## config.mk

```make
export PLATFORM = asap7
export DESIGN_NAME = seg_n_sync_filt_flat
export DESIGN_NICKNAME = d
export VERILOG_FILES = /design/src/rtl/seg_n_sync_filt_if.sv /design/src/rtl/seg_n_sync_filt.sv /design/src/flat_wrapper.sv
export SDC_FILE = /design/constraint.sdc
export NUM_CORES = 1
export LEC_CHECK = 0
export ABC_AREA = 1
export BUFFER_PORTS_ARGS = -buffer_cell BUFx3_ASAP7_75t_R
export CAP_MARGIN = 20
export CORE_MARGIN = 1.2
export CORE_UTILIZATION = 45
export CORNER = BC
export DETAILED_ROUTE_END_ITERATION = 7
export GPL_TIMING_DRIVEN = 0
export PLACE_DENSITY = 0.76
export SLEW_MARGIN = 0
export SYNTH_ARGS = -nofsm -noshare
export SYNTH_HDL_FRONTEND = slang
export SYNTH_SLANG_ARGS = --single-unit
```

## constraint.sdc

```tcl
# times in ps, capacitances in fF
create_clock -name clk -period 130 [get_ports clk]
set_clock_uncertainty 15 [all_clocks]
set_input_delay 0 -clock clk [delete_from_list [all_inputs] [get_ports clk]]
set_output_delay 0 -clock clk [all_outputs]
set_load 2 [all_outputs]
```

## src/rtl/seg_n_sync_filt_if.sv

```systemverilog
// Channel bundle for seg_n_sync_filt: enable, raw inputs and the filtered
// level/edge outputs. The synchroniser itself is the slave side; whatever
// drives the raw lines and consumes the filtered levels is the master side.
interface seg_n_sync_filt_if #(
    parameter int CH = 4
) ();
    logic          en;
    logic [CH-1:0] d;
    logic [CH-1:0] q;
    logic [CH-1:0] rise;
    logic [CH-1:0] fall;
    logic          any_edge;

    modport master (
        output en,
        output d,
        input  q,
        input  rise,
        input  fall,
        input  any_edge
    );

    modport slave (
        input  en,
        input  d,
        output q,
        output rise,
        output fall,
        output any_edge
    );
endinterface

```

## src/rtl/seg_n_sync_filt.sv

```systemverilog
// Multi-channel N-stage synchroniser with a per-channel stability filter and
// registered one-cycle rise/fall pulses. Each channel is captured by a flop
// chain, then a new level must persist for FILT consecutive enabled cycles
// before it is accepted on q. A low enable freezes every piece of state and
// forces the edge pulses to zero.
module seg_n_sync_filt #(
    parameter int            CH      = 4,
    parameter int            STAGES  = 2,
    parameter int            FILT    = 3,
    parameter logic [CH-1:0] RST_VAL = {CH{1'b0}}
) (
    input  logic              clk,
    input  logic              reset,
    seg_n_sync_filt_if.slave  bus
);

    // A FILT of 1 still needs a one-bit counter so the arrays stay legal;
    // with CNT_MAX = 0 it never leaves zero.
    localparam int            CW      = (FILT > 1) ? $clog2(FILT) : 1;
    localparam logic [CW-1:0] CNT_MAX = CW'(FILT - 1);

    logic [CH-1:0] r_sync [STAGES];
    logic [CH-1:0] r_q;
    logic [CH-1:0] r_rise;
    logic [CH-1:0] r_fall;
    logic [CW-1:0] r_cnt  [CH];

    logic [CH-1:0] w_sync;
    logic [CH-1:0] w_q_nxt;
    logic [CH-1:0] w_rise_nxt;
    logic [CH-1:0] w_fall_nxt;
    logic [CW-1:0] w_cnt_nxt [CH];

    // Last stage of the chain is the metastability-safe view of d.
    assign w_sync = r_sync[STAGES-1];

    // Per-channel filter decision: count consecutive mismatches, accept the
    // new level on the FILT-th one, and flag the accepted direction.
    always_comb begin
        w_q_nxt    = r_q;
        w_rise_nxt = {CH{1'b0}};
        w_fall_nxt = {CH{1'b0}};
        for (int i = 0; i < CH; i++) begin
            w_cnt_nxt[i] = r_cnt[i];
            if (bus.en) begin
                if (w_sync[i] == r_q[i]) begin
                    // Any return to agreement abandons a partial count.
                    w_cnt_nxt[i] = {CW{1'b0}};
                end else if (r_cnt[i] == CNT_MAX) begin
                    w_q_nxt[i]    = w_sync[i];
                    w_cnt_nxt[i]  = {CW{1'b0}};
                    w_rise_nxt[i] = w_sync[i];
                    w_fall_nxt[i] = ~w_sync[i];
                end else begin
                    w_cnt_nxt[i] = r_cnt[i] + CW'(1'b1);
                end
            end else begin
                w_cnt_nxt[i] = r_cnt[i];
            end
        end
    end

    // Synchroniser chain: shifts only on enabled edges, reset beats enable.
    always_ff @(posedge clk) begin
        if (reset) begin
            for (int k = 0; k < STAGES; k++) begin
                r_sync[k] <= RST_VAL;
            end
        end else if (bus.en) begin
            r_sync[0] <= bus.d;
            for (int k = 1; k < STAGES; k++) begin
                r_sync[k] <= r_sync[k-1];
            end
        end else begin
            for (int k = 0; k < STAGES; k++) begin
                r_sync[k] <= r_sync[k];
            end
        end
    end

    // Filter state and edge pulses; pulses are recomputed every edge so they
    // can never outlast one cycle, and reset never produces a pulse.
    always_ff @(posedge clk) begin
        if (reset) begin
            r_q    <= RST_VAL;
            r_rise <= {CH{1'b0}};
            r_fall <= {CH{1'b0}};
            for (int i = 0; i < CH; i++) begin
                r_cnt[i] <= {CW{1'b0}};
            end
        end else begin
            r_q    <= w_q_nxt;
            r_rise <= w_rise_nxt;
            r_fall <= w_fall_nxt;
            for (int i = 0; i < CH; i++) begin
                r_cnt[i] <= w_cnt_nxt[i];
            end
        end
    end

    assign bus.q        = r_q;
    assign bus.rise     = r_rise;
    assign bus.fall     = r_fall;
    assign bus.any_edge = |(r_rise | r_fall);

endmodule

```

## src/flat_wrapper.sv

```systemverilog
// flat-port wrapper written by rule: the top's interface ports become plain ports
module seg_n_sync_filt_flat 
#(
    parameter int            CH      = 4,
    parameter int            STAGES  = 2,
    parameter int            FILT    = 3,
    parameter logic [CH-1:0] RST_VAL = {CH{1'b0}}
)
  (clk, reset, bus_en, bus_d, bus_q, bus_rise, bus_fall, bus_any_edge);
  seg_n_sync_filt_if #(.CH(CH)) bus_i ();
  input  logic clk;
  input  logic reset;
  input wire logic [$bits(bus_i.en)-1:0] bus_en;
  input wire logic [$bits(bus_i.d)-1:0] bus_d;
  output wire logic [$bits(bus_i.q)-1:0] bus_q;
  output wire logic [$bits(bus_i.rise)-1:0] bus_rise;
  output wire logic [$bits(bus_i.fall)-1:0] bus_fall;
  output wire logic [$bits(bus_i.any_edge)-1:0] bus_any_edge;
  assign bus_i.en = bus_en;
  assign bus_i.d = bus_d;
  assign bus_q = bus_i.q;
  assign bus_rise = bus_i.rise;
  assign bus_fall = bus_i.fall;
  assign bus_any_edge = bus_i.any_edge;
  seg_n_sync_filt #(.CH(CH), .STAGES(STAGES), .FILT(FILT), .RST_VAL(RST_VAL)) u_core (.clk(clk), .reset(reset), .bus(bus_i));
endmodule
```

==> results.yml, run 1 <==
power:
  p_per_area_nw_per_um2: 20700
  clock_power_share_pct: 25.8
  finalPower_mw: 0.537
  p_comb_share_pct: 12.1
  swShare_pct: 25.7
  pwr-share-seq_pct: 62.1
  internal_power_mw: 0.399
  switchingPower_mw: 0.138
  peakVddDrop_v: 0.00651
  leakage_nw: 18.0
route:
  dr.pass1.iters: 2
  drtIter0Drc: 24
  avgViaCountPerCell: 5.35
  wl_m2_um: 125
  dr_wl_m3_um: 189
  drt_wl_total_um: 350
  detail-route-antenna-nets: 0
  dr_wl_m4_um: 24
  via_count: 1327
  wire_per_inst_um: 1.41
  drc_errors: 0
clock_tree:
  root_buffer: "BUFx2"
  cts_tree: "built"
  cts_sinks: 28
  clockBufferDepth: 2
  cts_max_level: 1
  clk_latency_ps: 39
  numCtsBuffers: 3
  clkTransAtPathRegs_ps: 36
yosys:
  synth_warnings: 1
  postSynthCellCount: 136
  ys_types: 19
  synth_seq_cells: 28
  syn_area_um2: 19.0
  synth-seq-area-share_pct: 42.9
  synth_nets: 143
  synth.avg_cell_area_um2: 0.140
placement:
  io_buffers: 17
  hpwlAfterDp_um: 246
  place_area_um2: 21.9
  placed_cells: 199
  gp_congestion: 0.480
final_layout:
  n_fill_cell: 202
  fin_area_um2: 25.9
  areaGrowthSynthToFinish_pct: 36.4
  stdcell_count: 248
  fin_nets: 210
  drive_gt1_share_pct: 49.5
  n_antenna_cell: 0
run_status:
  outcome: "complete, but fails checks"
  failed_checks: "setup timing"
setup_path:
  critPathMaxFanout: 2
  cp_slowest_cell: "DFFHQNx1"
  endpoint_kind: "output pin"
  crit_path_cell_trace: "AND4x1 > NAND2x1 > BUFx3"
  slowest_delay_ps: 46
  critPathRequiredTime_ps: 115
  path_class: "reg2out"
  crit_path_start_kind: "register"
  arrival_ps: 131
floorplanning:
  fp.dieH_um: 8.90
  die-area_um2: 79.2
  coreArea_um2: 39.9
  start_util_pct: 47.6
  rows: 23
  die_w_um: 8.90
  io_pins: 20
timing:
  rsz0062_at_grt: "true"
  hold_violations: 0
  drv_slew: 0
  fmax_mhz: 6860
  slew_headroom_pct: 85.4
  setup_slack_ps: -15.8
  worstMarginPinSlew_ps: 46.8
  setup_viol: 7
  finalSetupTns_ps: -28.9
  finalCriticalPeriod_ps: 146
  finalCritPeriodShare_pct: 112
hold_path:
  holdCritPathClass: "in2reg"
grt:
  grt_pass1_vias: 1341
  grt_usage_pct: 5.85
  grt_pass1_wl_um: 576
  grt_max_degree: 17
  overflow: 0
run:
  cap_violations: 0
## through the flow
stage	util, %	setup WS [ps]	hold WS [ps]
floorplan	-	-2.70	-12.4
global placement	54.8	-4.65	-3.83
detailed placement	54.8	-6.39	-3.26
CTS	63.2	-16.0	0.539
global route	65.0	-21.9	1.24
finish	65.0	-15.8	2.73
## repair_timing
item / in CTS / in global routing
endpoints found under the hold margin: 28 / 2
gates resized for setup: 6 / 1
setup buffers: 15 / 6
hold buffers: 22 / 2
pin swaps: 5 / 5
setup endpoints to repair: 17 / 19
## registers in the layout (all words and copies together), names as in the netlist
signal           count
u_core.bus.fall      4
u_core.bus.q         4
u_core.bus.rise      4
u_core.r_cnt         8
u_core.r_sync        8
## layout by cell type (no fill, tap or decap), drive strengths merged
| cell type | n |
|---|---|
| DFFHQN | 28 |
| INV | 31 |
| AND4 | 8 |
| OAI21 | 7 |
| AND2 | 4 |
| NAND3 | 9 |
| BUF | 68 |
| OAI22 | 6 |
| NOR2 | 10 |
| AO22 | 8 |
| AOI21 | 4 |
| NAND2 | 15 |
| XOR2 | 4 |
## cells in the mapped netlist
master    instances  share of area (%)
NOR2x1            9                4.1
INVx6             2                1.2
NAND3x1           9                7.6
AND2x4            1               0.77
AND2x2            3                1.4
OAI21x1           7                4.3
AND4x2            6                3.7
AND4x1            2                1.1
BUFx6f            3                2.3
NAND2x2           1               0.77
XOR2x2            4                3.4
DFFHQNx1         28                 43
AOI21x1           4                2.5
NAND2x1          14                6.4
INVx1            25                5.8
NOR2x2            1               0.77
OAI22x1           6                4.6
INVx2             3               0.92
AO22x1            8                5.5
## worst paths after layout
check | endpoint | startpoint | depth (start not counted) | slack, ps
hold / removal | u_core.r_sync[0][1]$_SDFFCE_PN0P_ | bus_d[1] | 6 | 3
setup reg to reg | u_core.r_cnt[3][1]$_SDFFE_PP0P_ | u_core.bus.q[3]$_SDFFE_PP0P_ | 4 | -5
hold reg to reg | u_core.bus.fall[2]$_SDFF_PP0_ | u_core.r_sync[0][6]$_SDFFCE_PN0P_ | 1 | 29
setup / recovery | bus_any_edge | u_core.bus.fall[2]$_SDFF_PP0_ | 3 | -16
## routing by layer
metal | part of all wire (%) | track usage, % | vias to the layer above
M7 | 0 | 0 | -
M6 | 0 | 0 | 0
M5 | 2.9 | 2.08 | 0
M4 | 6.9 | 1.68 | 13
M3 | 54 | 13.7 | 43
M2 | 36 | 10.6 | 701
M1 | - | - | 570
## final cells by class
class	count	area, um2	share of cell area [%]
Multi-Input combinational cell	75	8.91	34.4
Buffer	3	0.437	1.69
Tap cell	46	1.34	5.17
Inverter	30	1.57	6.07
Sequential cell	28	8.24	31.8
Timing Repair Buffer	62	5.13	19.8
Clock inverter	1	0.0729	0.281
Clock buffer	3	0.219	0.844
## cell families (layout without fill, tap and decap cells)
family / count (synthesis) / after routing / share of synthesized area (%)
simple gates: 46 / 46 / 26.6
xor+xnor: 4 / 4 / 3.37
buf+inv: 33 / 99 / 10.2
flops: 28 / 28 / 42.9
compound gates: 25 / 25 / 16.9
## power by group through the flow
| stage | Clock, mW | Sequential [mW] | Combinational [mW] |
|---|---|---|---|
| after floorplan | 0 | 0.346 | 0.0373 |
| after global placement | 0 | 0.346 | 0.0436 |
| after detailed placement | 0 | 0.346 | 0.0444 |
| after CTS | 0.140 | 0.333 | 0.0626 |
| after global routing | 0.153 | 0.334 | 0.0680 |
| final | 0.139 | 0.333 | 0.0651 |
## critical path, delay by kind of cell (launching register included)
family	cells	cell delay (ps)
DFF	1	46
and+or+nand+nor	2	31
buffers and inverters	1	14
Power figures use the tool's default switching activity.
==> run 2: changes to the inputs <==
CTS_BUF_LIST = BUFx8_ASAP7_75t_R   (was unset)
==> run 2 against run 1 <==
  * Combinational power is 6.1% lower
  * Hold slack better by 0.25 ps
  * Count of clock-buffer cells in the layout stayed put
  * Sequential share of layout area is 1.1 points higher
  * Via count is 4.1% lower
  * Die area stayed put
  * The flow still finishes with violations (setup timing)
  * Power is 14% higher
  * Utilization is 2.2 points lower
  * Non-clock buffer count is 13 lower
  * Global-route usage is 0.22 points lower
  * First-iteration DRC count is 8.3% lower
  * Fmax is 6.1% higher
==> results.yml, run 2 (same netlist as run 1, synthesis figures left out) <==
route:
  dr_wl_m3_um: 178
  dr.pass1.iters: 2
  drc_errors: 0
  dr_wl_m4_um: 28
  drt_wl_total_um: 338
  wl_m2_um: 121
  detail-route-antenna-nets: 0
  avgViaCountPerCell: 5.41
  drtIter0Drc: 22
  via_count: 1272
  wire_per_inst_um: 1.44
clock_tree:
  clk_latency_ps: 35
  cts_max_level: 1
  root_buffer: "BUFx8"
  clockBufferDepth: 2
  numCtsBuffers: 3
  cts_tree: "built"
  clkTransAtPathRegs_ps: 14
  cts_sinks: 28
final_layout:
  layout_commonest_cell: "BUFx3"
  areaGrowthSynthToFinish_pct: 31.8
  fin_nets: 197
  reg.largest.list: "u_core.r_cnt (8), u_core.r_sync (8)"
  regArea_um2: 8.24
  final_cell_mix: "28 x BUFx3, 23 x DFFHQNx1, 21 x INVx1, 21 x BUFx2, 14 x NAND2x1"
  n_antenna_cell: 0
  stdcell_count: 235
  multi_input_area_um2: 8.91
  drive_gt1_share_pct: 45.5
  n_fill_cell: 200
  fin_area_um2: 25.1
  final_util_pct: 62.8
power:
  switchingPower_mw: 0.139
  internal_power_mw: 0.470
  peakVddDrop_v: 0.00802
  pwr-share-seq_pct: 54.9
  clock_power_share_pct: 35.0
  p_comb_share_pct: 10.0
  swShare_pct: 22.9
  p_per_area_nw_per_um2: 24300
  leakage_nw: 16.7
placement:
  gp_congestion: 0.480
  hpwlAfterDp_um: 246
  place_area_um2: 21.9
  placed_cells: 199
  io_buffers: 17
floorplanning:
  fp.dieH_um: 8.90
  die_w_um: 8.90
  rows: 23
  start_util_pct: 47.6
  coreArea_um2: 39.9
  die-area_um2: 79.2
  io_pins: 20
grt:
  grt_usage_pct: 5.63
  grt_max_degree: 17
  overflow: 0
  grt_pass1_wl_um: 560
  grt_pass1_vias: 1308
run:
  cap_violations: 0
timing:
  slew_headroom_pct: 85.0
  finalCriticalPeriod_ps: 137
  finalCritPeriodShare_pct: 106
  drv_slew: 0
  hold_violations: 0
  fmax_mhz: 7280
  holdWs_ps: 2.98
  setup_slack_ps: -7.38
  worstMarginPinSlew_ps: 47.9
  rsz0062_at_grt: "true"
  setup_viol: 3
  finalSetupTns_ps: -12.1
setup_path:
  crit_path_start_kind: "register"
  r2r_cells: 4
  path_class: "reg2out"
  arrival_ps: 122
  cp_slowest_cell: "DFFHQNx1"
  endpoint_kind: "output pin"
  crit_path_cell_trace: "AND4x1 > NAND2x1 > BUFx3"
  slowest_delay_ps: 41
  critPathRequiredTime_ps: 115
  critPathMaxFanout: 2
hold_path:
  whs_path_depth: 5
  holdCritPathClass: "in2reg"
run_status:
  outcome: "complete, but fails checks"
  failed_checks: "setup timing"
## run 2: cell type report
class	count	share of cell area [%]
buffer	3	1.75
clock buffer	3	2.09
clock inverter	1	0.291
inverter	30	6.22
multi-input combinational	75	35.5
sequential	28	32.9
tap	46	5.35
timing repair buffer	49	15.9
## run 2: final timing paths
kind / to / slack (ps) / startpoint
hold / removal: u_core.bus.q[3]$_SDFFE_PP0P_ / 3 / reset
setup reg to reg: u_core.r_cnt[3][1]$_SDFFE_PP0P_ / -3 / u_core.bus.q[3]$_SDFFE_PP0P_
hold reg to reg: u_core.r_cnt[3][1]$_SDFFE_PP0P_ / 27 / u_core.r_cnt[3][1]$_SDFFE_PP0P_
setup / recovery: bus_any_edge / -7 / u_core.bus.fall[2]$_SDFF_PP0_
## run 2: repair_timing
action,in CTS,in global routing
hold endpoints to repair,28,0
gates cloned,0,0
hold buffers,21,0
endpoints found under the setup margin,9,16
setup buffers,5,6
resized for setup,3,3
pin swaps,3,3
## run 2: metrics by stage
stage | worst slack (ps) | total power [mW]
2_1_floorplan | -2.70 | 0.383
3_3_place_gp | -4.65 | 0.390
3_5_place_dp | -6.39 | 0.391
4_1_cts | -7.85 | 0.611
5_1_grt | -11.6 | 0.628
6_report | -7.38 | 0.610
## run 2: routing by layer
layer,up-vias,share of wire [%],GRT usage (%)
M1,544,-,-
M2,668,36,10.5
M3,47,53,12.8
M4,13,8.3,1.79
M5,0,3.0,2.08
M6,0,0,0
M7,-,0,0
## run 2: worst max-delay path, delay by kind of cell (launching register included)
family	cells	cell delay (ps)
AND/OR/NAND/NOR	2	31
flip-flops	1	41
buffers and inverters	1	14
## run 2: power by group through the flow
stage,Sequential (mW),Clock [mW],Combinational (mW)
final,0.335,0.214,0.0611
after global routing,0.335,0.229,0.0639
after CTS,0.335,0.217,0.0594
after detailed placement,0.346,0,0.0444
after global placement,0.346,0,0.0436
after floorplan,0.346,0,0.0373
==> run 3: changes to the inputs <==
CORE_ASPECT_RATIO = 1.2   (was unset)
CORE_MARGIN = unset   (was 1.2)
GPL_TIMING_DRIVEN = unset   (was 0)
==> run 3 against run 2 <==
  * The flow still finishes with violations (setup timing)
  * Wire length down 6.5%
  * Via count is 0.47% higher
  * Design area is 0.23% lower
  * Count of clock-buffer cells in the layout unchanged
  * Worst setup slack improved by 1.3 ps
  * Sequential share of layout area about the same
  * Sequential cell count unchanged
==> results.yml, run 3 (same netlist as run 1, synthesis figures left out) <==
setup_path:
  crit_path_start_kind: "register"
  path_class: "reg2out"
  r2r_cells: 4
  critical_path.endpoint: "bus_any_edge"
  r2r_slack_ps: 0
  crit_family: "flip-flops"
  reg2reg_to: "u_core.bus.q[0]$_SDFFE_PP0P_"
  critPathRequiredTime_ps: 115
  arrival_ps: 121
  path_buf_inv: 1
  worstReg2RegStart: "u_core.r_sync[0][4]$_SDFFCE_PN0P_"
  slowest_delay_ps: 41
  endpoint_kind: "output pin"
  critPathMaxFanout: 2
  crit_path_cell_trace: "AND4x1 > NAND2x1 > BUFx3"
  cp.depth: 3
  cp-startpoint: "u_core.bus.rise[1]$_SDFF_PP0_"
  cp_slowest_cell: "DFFHQNx1"
route:
  drt_wl_total_um: 316
  wire_per_inst_um: 1.31
  drtIter0Drc: 23
  dr.pass1.iters: 3
  via_count: 1278
  avgViaCountPerCell: 5.30
  detail-route-antenna-nets: 0
  drc_errors: 0
timing:
  drv_slew: 0
  finalCriticalPeriod_ps: 136
  finalCritPeriodShare_pct: 105
  setup_slack_ps: -6.07
  slew_headroom_pct: 88.3
  rsz0062_at_grt: "true"
  worstMarginPinSlew_ps: 37.5
  fmax_mhz: 7350
  hold_violations: 0
  setup_viol: 2
clock_tree:
  clkTransAtPathRegs_ps: 14
  numCtsBuffers: 3
  clockBufferDepth: 2
  cts_max_level: 1
  root_buffer: "BUFx8"
  cts_tree: "built"
  cts_sinks: 28
  clk_latency_ps: 35
grt:
  grt_pass1_vias: 1314
  grt_max_degree: 16
  overflow: 0
  grt_usage_pct: 5.68
  grt_pass1_wl_um: 534
final_layout:
  drive_gt1_share_pct: 44.4
  layout_commonest_cell: "BUFx3"
  reg.largest.list: "u_core.r_cnt (8), u_core.r_sync (8)"
  final_util_pct: 60.5
  multi_input_area_um2: 8.91
  final_cell_mix: "30 x BUFx3, 25 x DFFHQNx1, 22 x BUFx2, 21 x INVx1, 14 x NAND2x1"
  n_antenna_cell: 0
  regArea_um2: 8.21
  areaGrowthSynthToFinish_pct: 31.5
  n_fill_cell: 213
  fin_nets: 197
floorplanning:
  io_pins: 20
  start_util_pct: 46.0
  rows: 26
  die_w_um: 7.93
  coreArea_um2: 41.3
  die-area_um2: 72.3
  fp.dieH_um: 9.12
power:
  peakVddDrop_v: 0.0101
  p_per_area_nw_per_um2: 24000
  leakage_nw: 16.3
  finalPower_mw: 0.600
hold_path:
  holdCritPathClass: "in2reg"
placement:
  gp_congestion: 0.498
  hpwlAfterDp_um: 235
  io_buffers: 19
run:
  cap_violations: 0
run_status:
  failed_checks: "setup timing"
  outcome: "complete, but fails checks"
==> run 3: cell count changes in the layout (fill, tap and decap cells not counted) <==
| cell | change |
|---|---|
| BUFx6f | -3 |
| BUFx3 | +2 |
| DFFHQNx1 | +2 |
| DFFHQNx2 | -2 |
| BUFx2 | +1 |
| INVx2 | +1 |
| INVx3 | -1 |
==> run 3: power breakdown <==
part / total, mW / switching [mW] / leakage, nW / internal (mW)
combinational: 0.0599 / 0.0314 / 11.1 / 0.0284
sequential: 0.334 / 0.00333 / 4.74 / 0.331
clock: 0.206 / 0.0985 / 0.473 / 0.107
total: 0.600 / 0.133 / 16.3 / 0.467
==> run 3: how the worst min path moves through the flow <==
stage	start	to	slack [ps]	cells past startpoint
finish	reset	u_core.r_cnt[0][0]$_SDFFE_PP0P_	2	6
global route	reset	u_core.bus.q[3]$_SDFFE_PP0P_	6	5
CTS	reset	u_core.r_cnt[0][0]$_SDFFE_PP0P_	2	6
detailed placement	bus_d[3]	u_core.r_sync[0][3]$_SDFFCE_PN0P_	-1	2
global placement	bus_d[3]	u_core.r_sync[0][3]$_SDFFCE_PN0P_	-1	2
floorplan	bus_d[0]	u_core.r_sync[0][0]$_SDFFCE_PN0P_	-12	1
==> run 3: layout make-up <==
| cell class | count | share of cell area [%] |
|---|---|---|
| timing repair buffer | 52 | 16.9 |
| sequential | 28 | 32.8 |
| multi-input combinational | 75 | 35.6 |
| tap | 52 | 6.06 |
| clock inverter | 1 | 0.175 |
| inverter | 30 | 6.30 |
| clock buffer | 3 | 2.10 |
==> run 3: worst reg2reg max path, stage by stage, from the launching register on <==
cell and delay, ps:
DFFHQNx2 52, XOR2x2 34, INVx2 7, OAI21x1 10
OAI21x1 10
==> run 3: metal layers <==
layer / part of all wire, % / global-route usage, % / wire (um) / vias up
M1: - / - / - / 544
M2: 37 / 11.2 / 116 / 691
M3: 54 / 12.2 / 170 / 32
M4: 5.7 / 1.73 / 18 / 11
M5: 3.2 / 2.17 / 10 / 0
M6: 0 / 0 / 0 / 0
M7: 0 / 0 / 0 / -
==> run 3: timing repair <==
| item | CTS | global route |
|---|---|---|
| endpoints found under the hold margin | 28 | 0 |
| pin swaps | 1 | 1 |
| hold buffers | 22 | 0 |
| cloned | 0 | 0 |
| setup endpoints to repair | 3 | 9 |
| setup buffers | 0 | 1 |
| resized for setup | 2 | 3 |
==> run 3: per-stage QoR <==
stage / setup TNS, ps / cells / worst slack, ps / hold WS [ps] / instance area [um2]
after global placement: -7.88 / 214 / -4.46 / -1.47 / 22.7
after CTS: -8.09 / 240 / -8.09 / 1.72 / 24.9
after global routing: -16.5 / 241 / -9.86 / 5.75 / 25.0
final: -6.07 / 241 / -6.07 / 2.04 / 25.0
after floorplan: -4.06 / 136 / -2.70 / -12.4 / 19.1
after detailed placement: -13.7 / 214 / -7.00 / -1.31 / 22.7
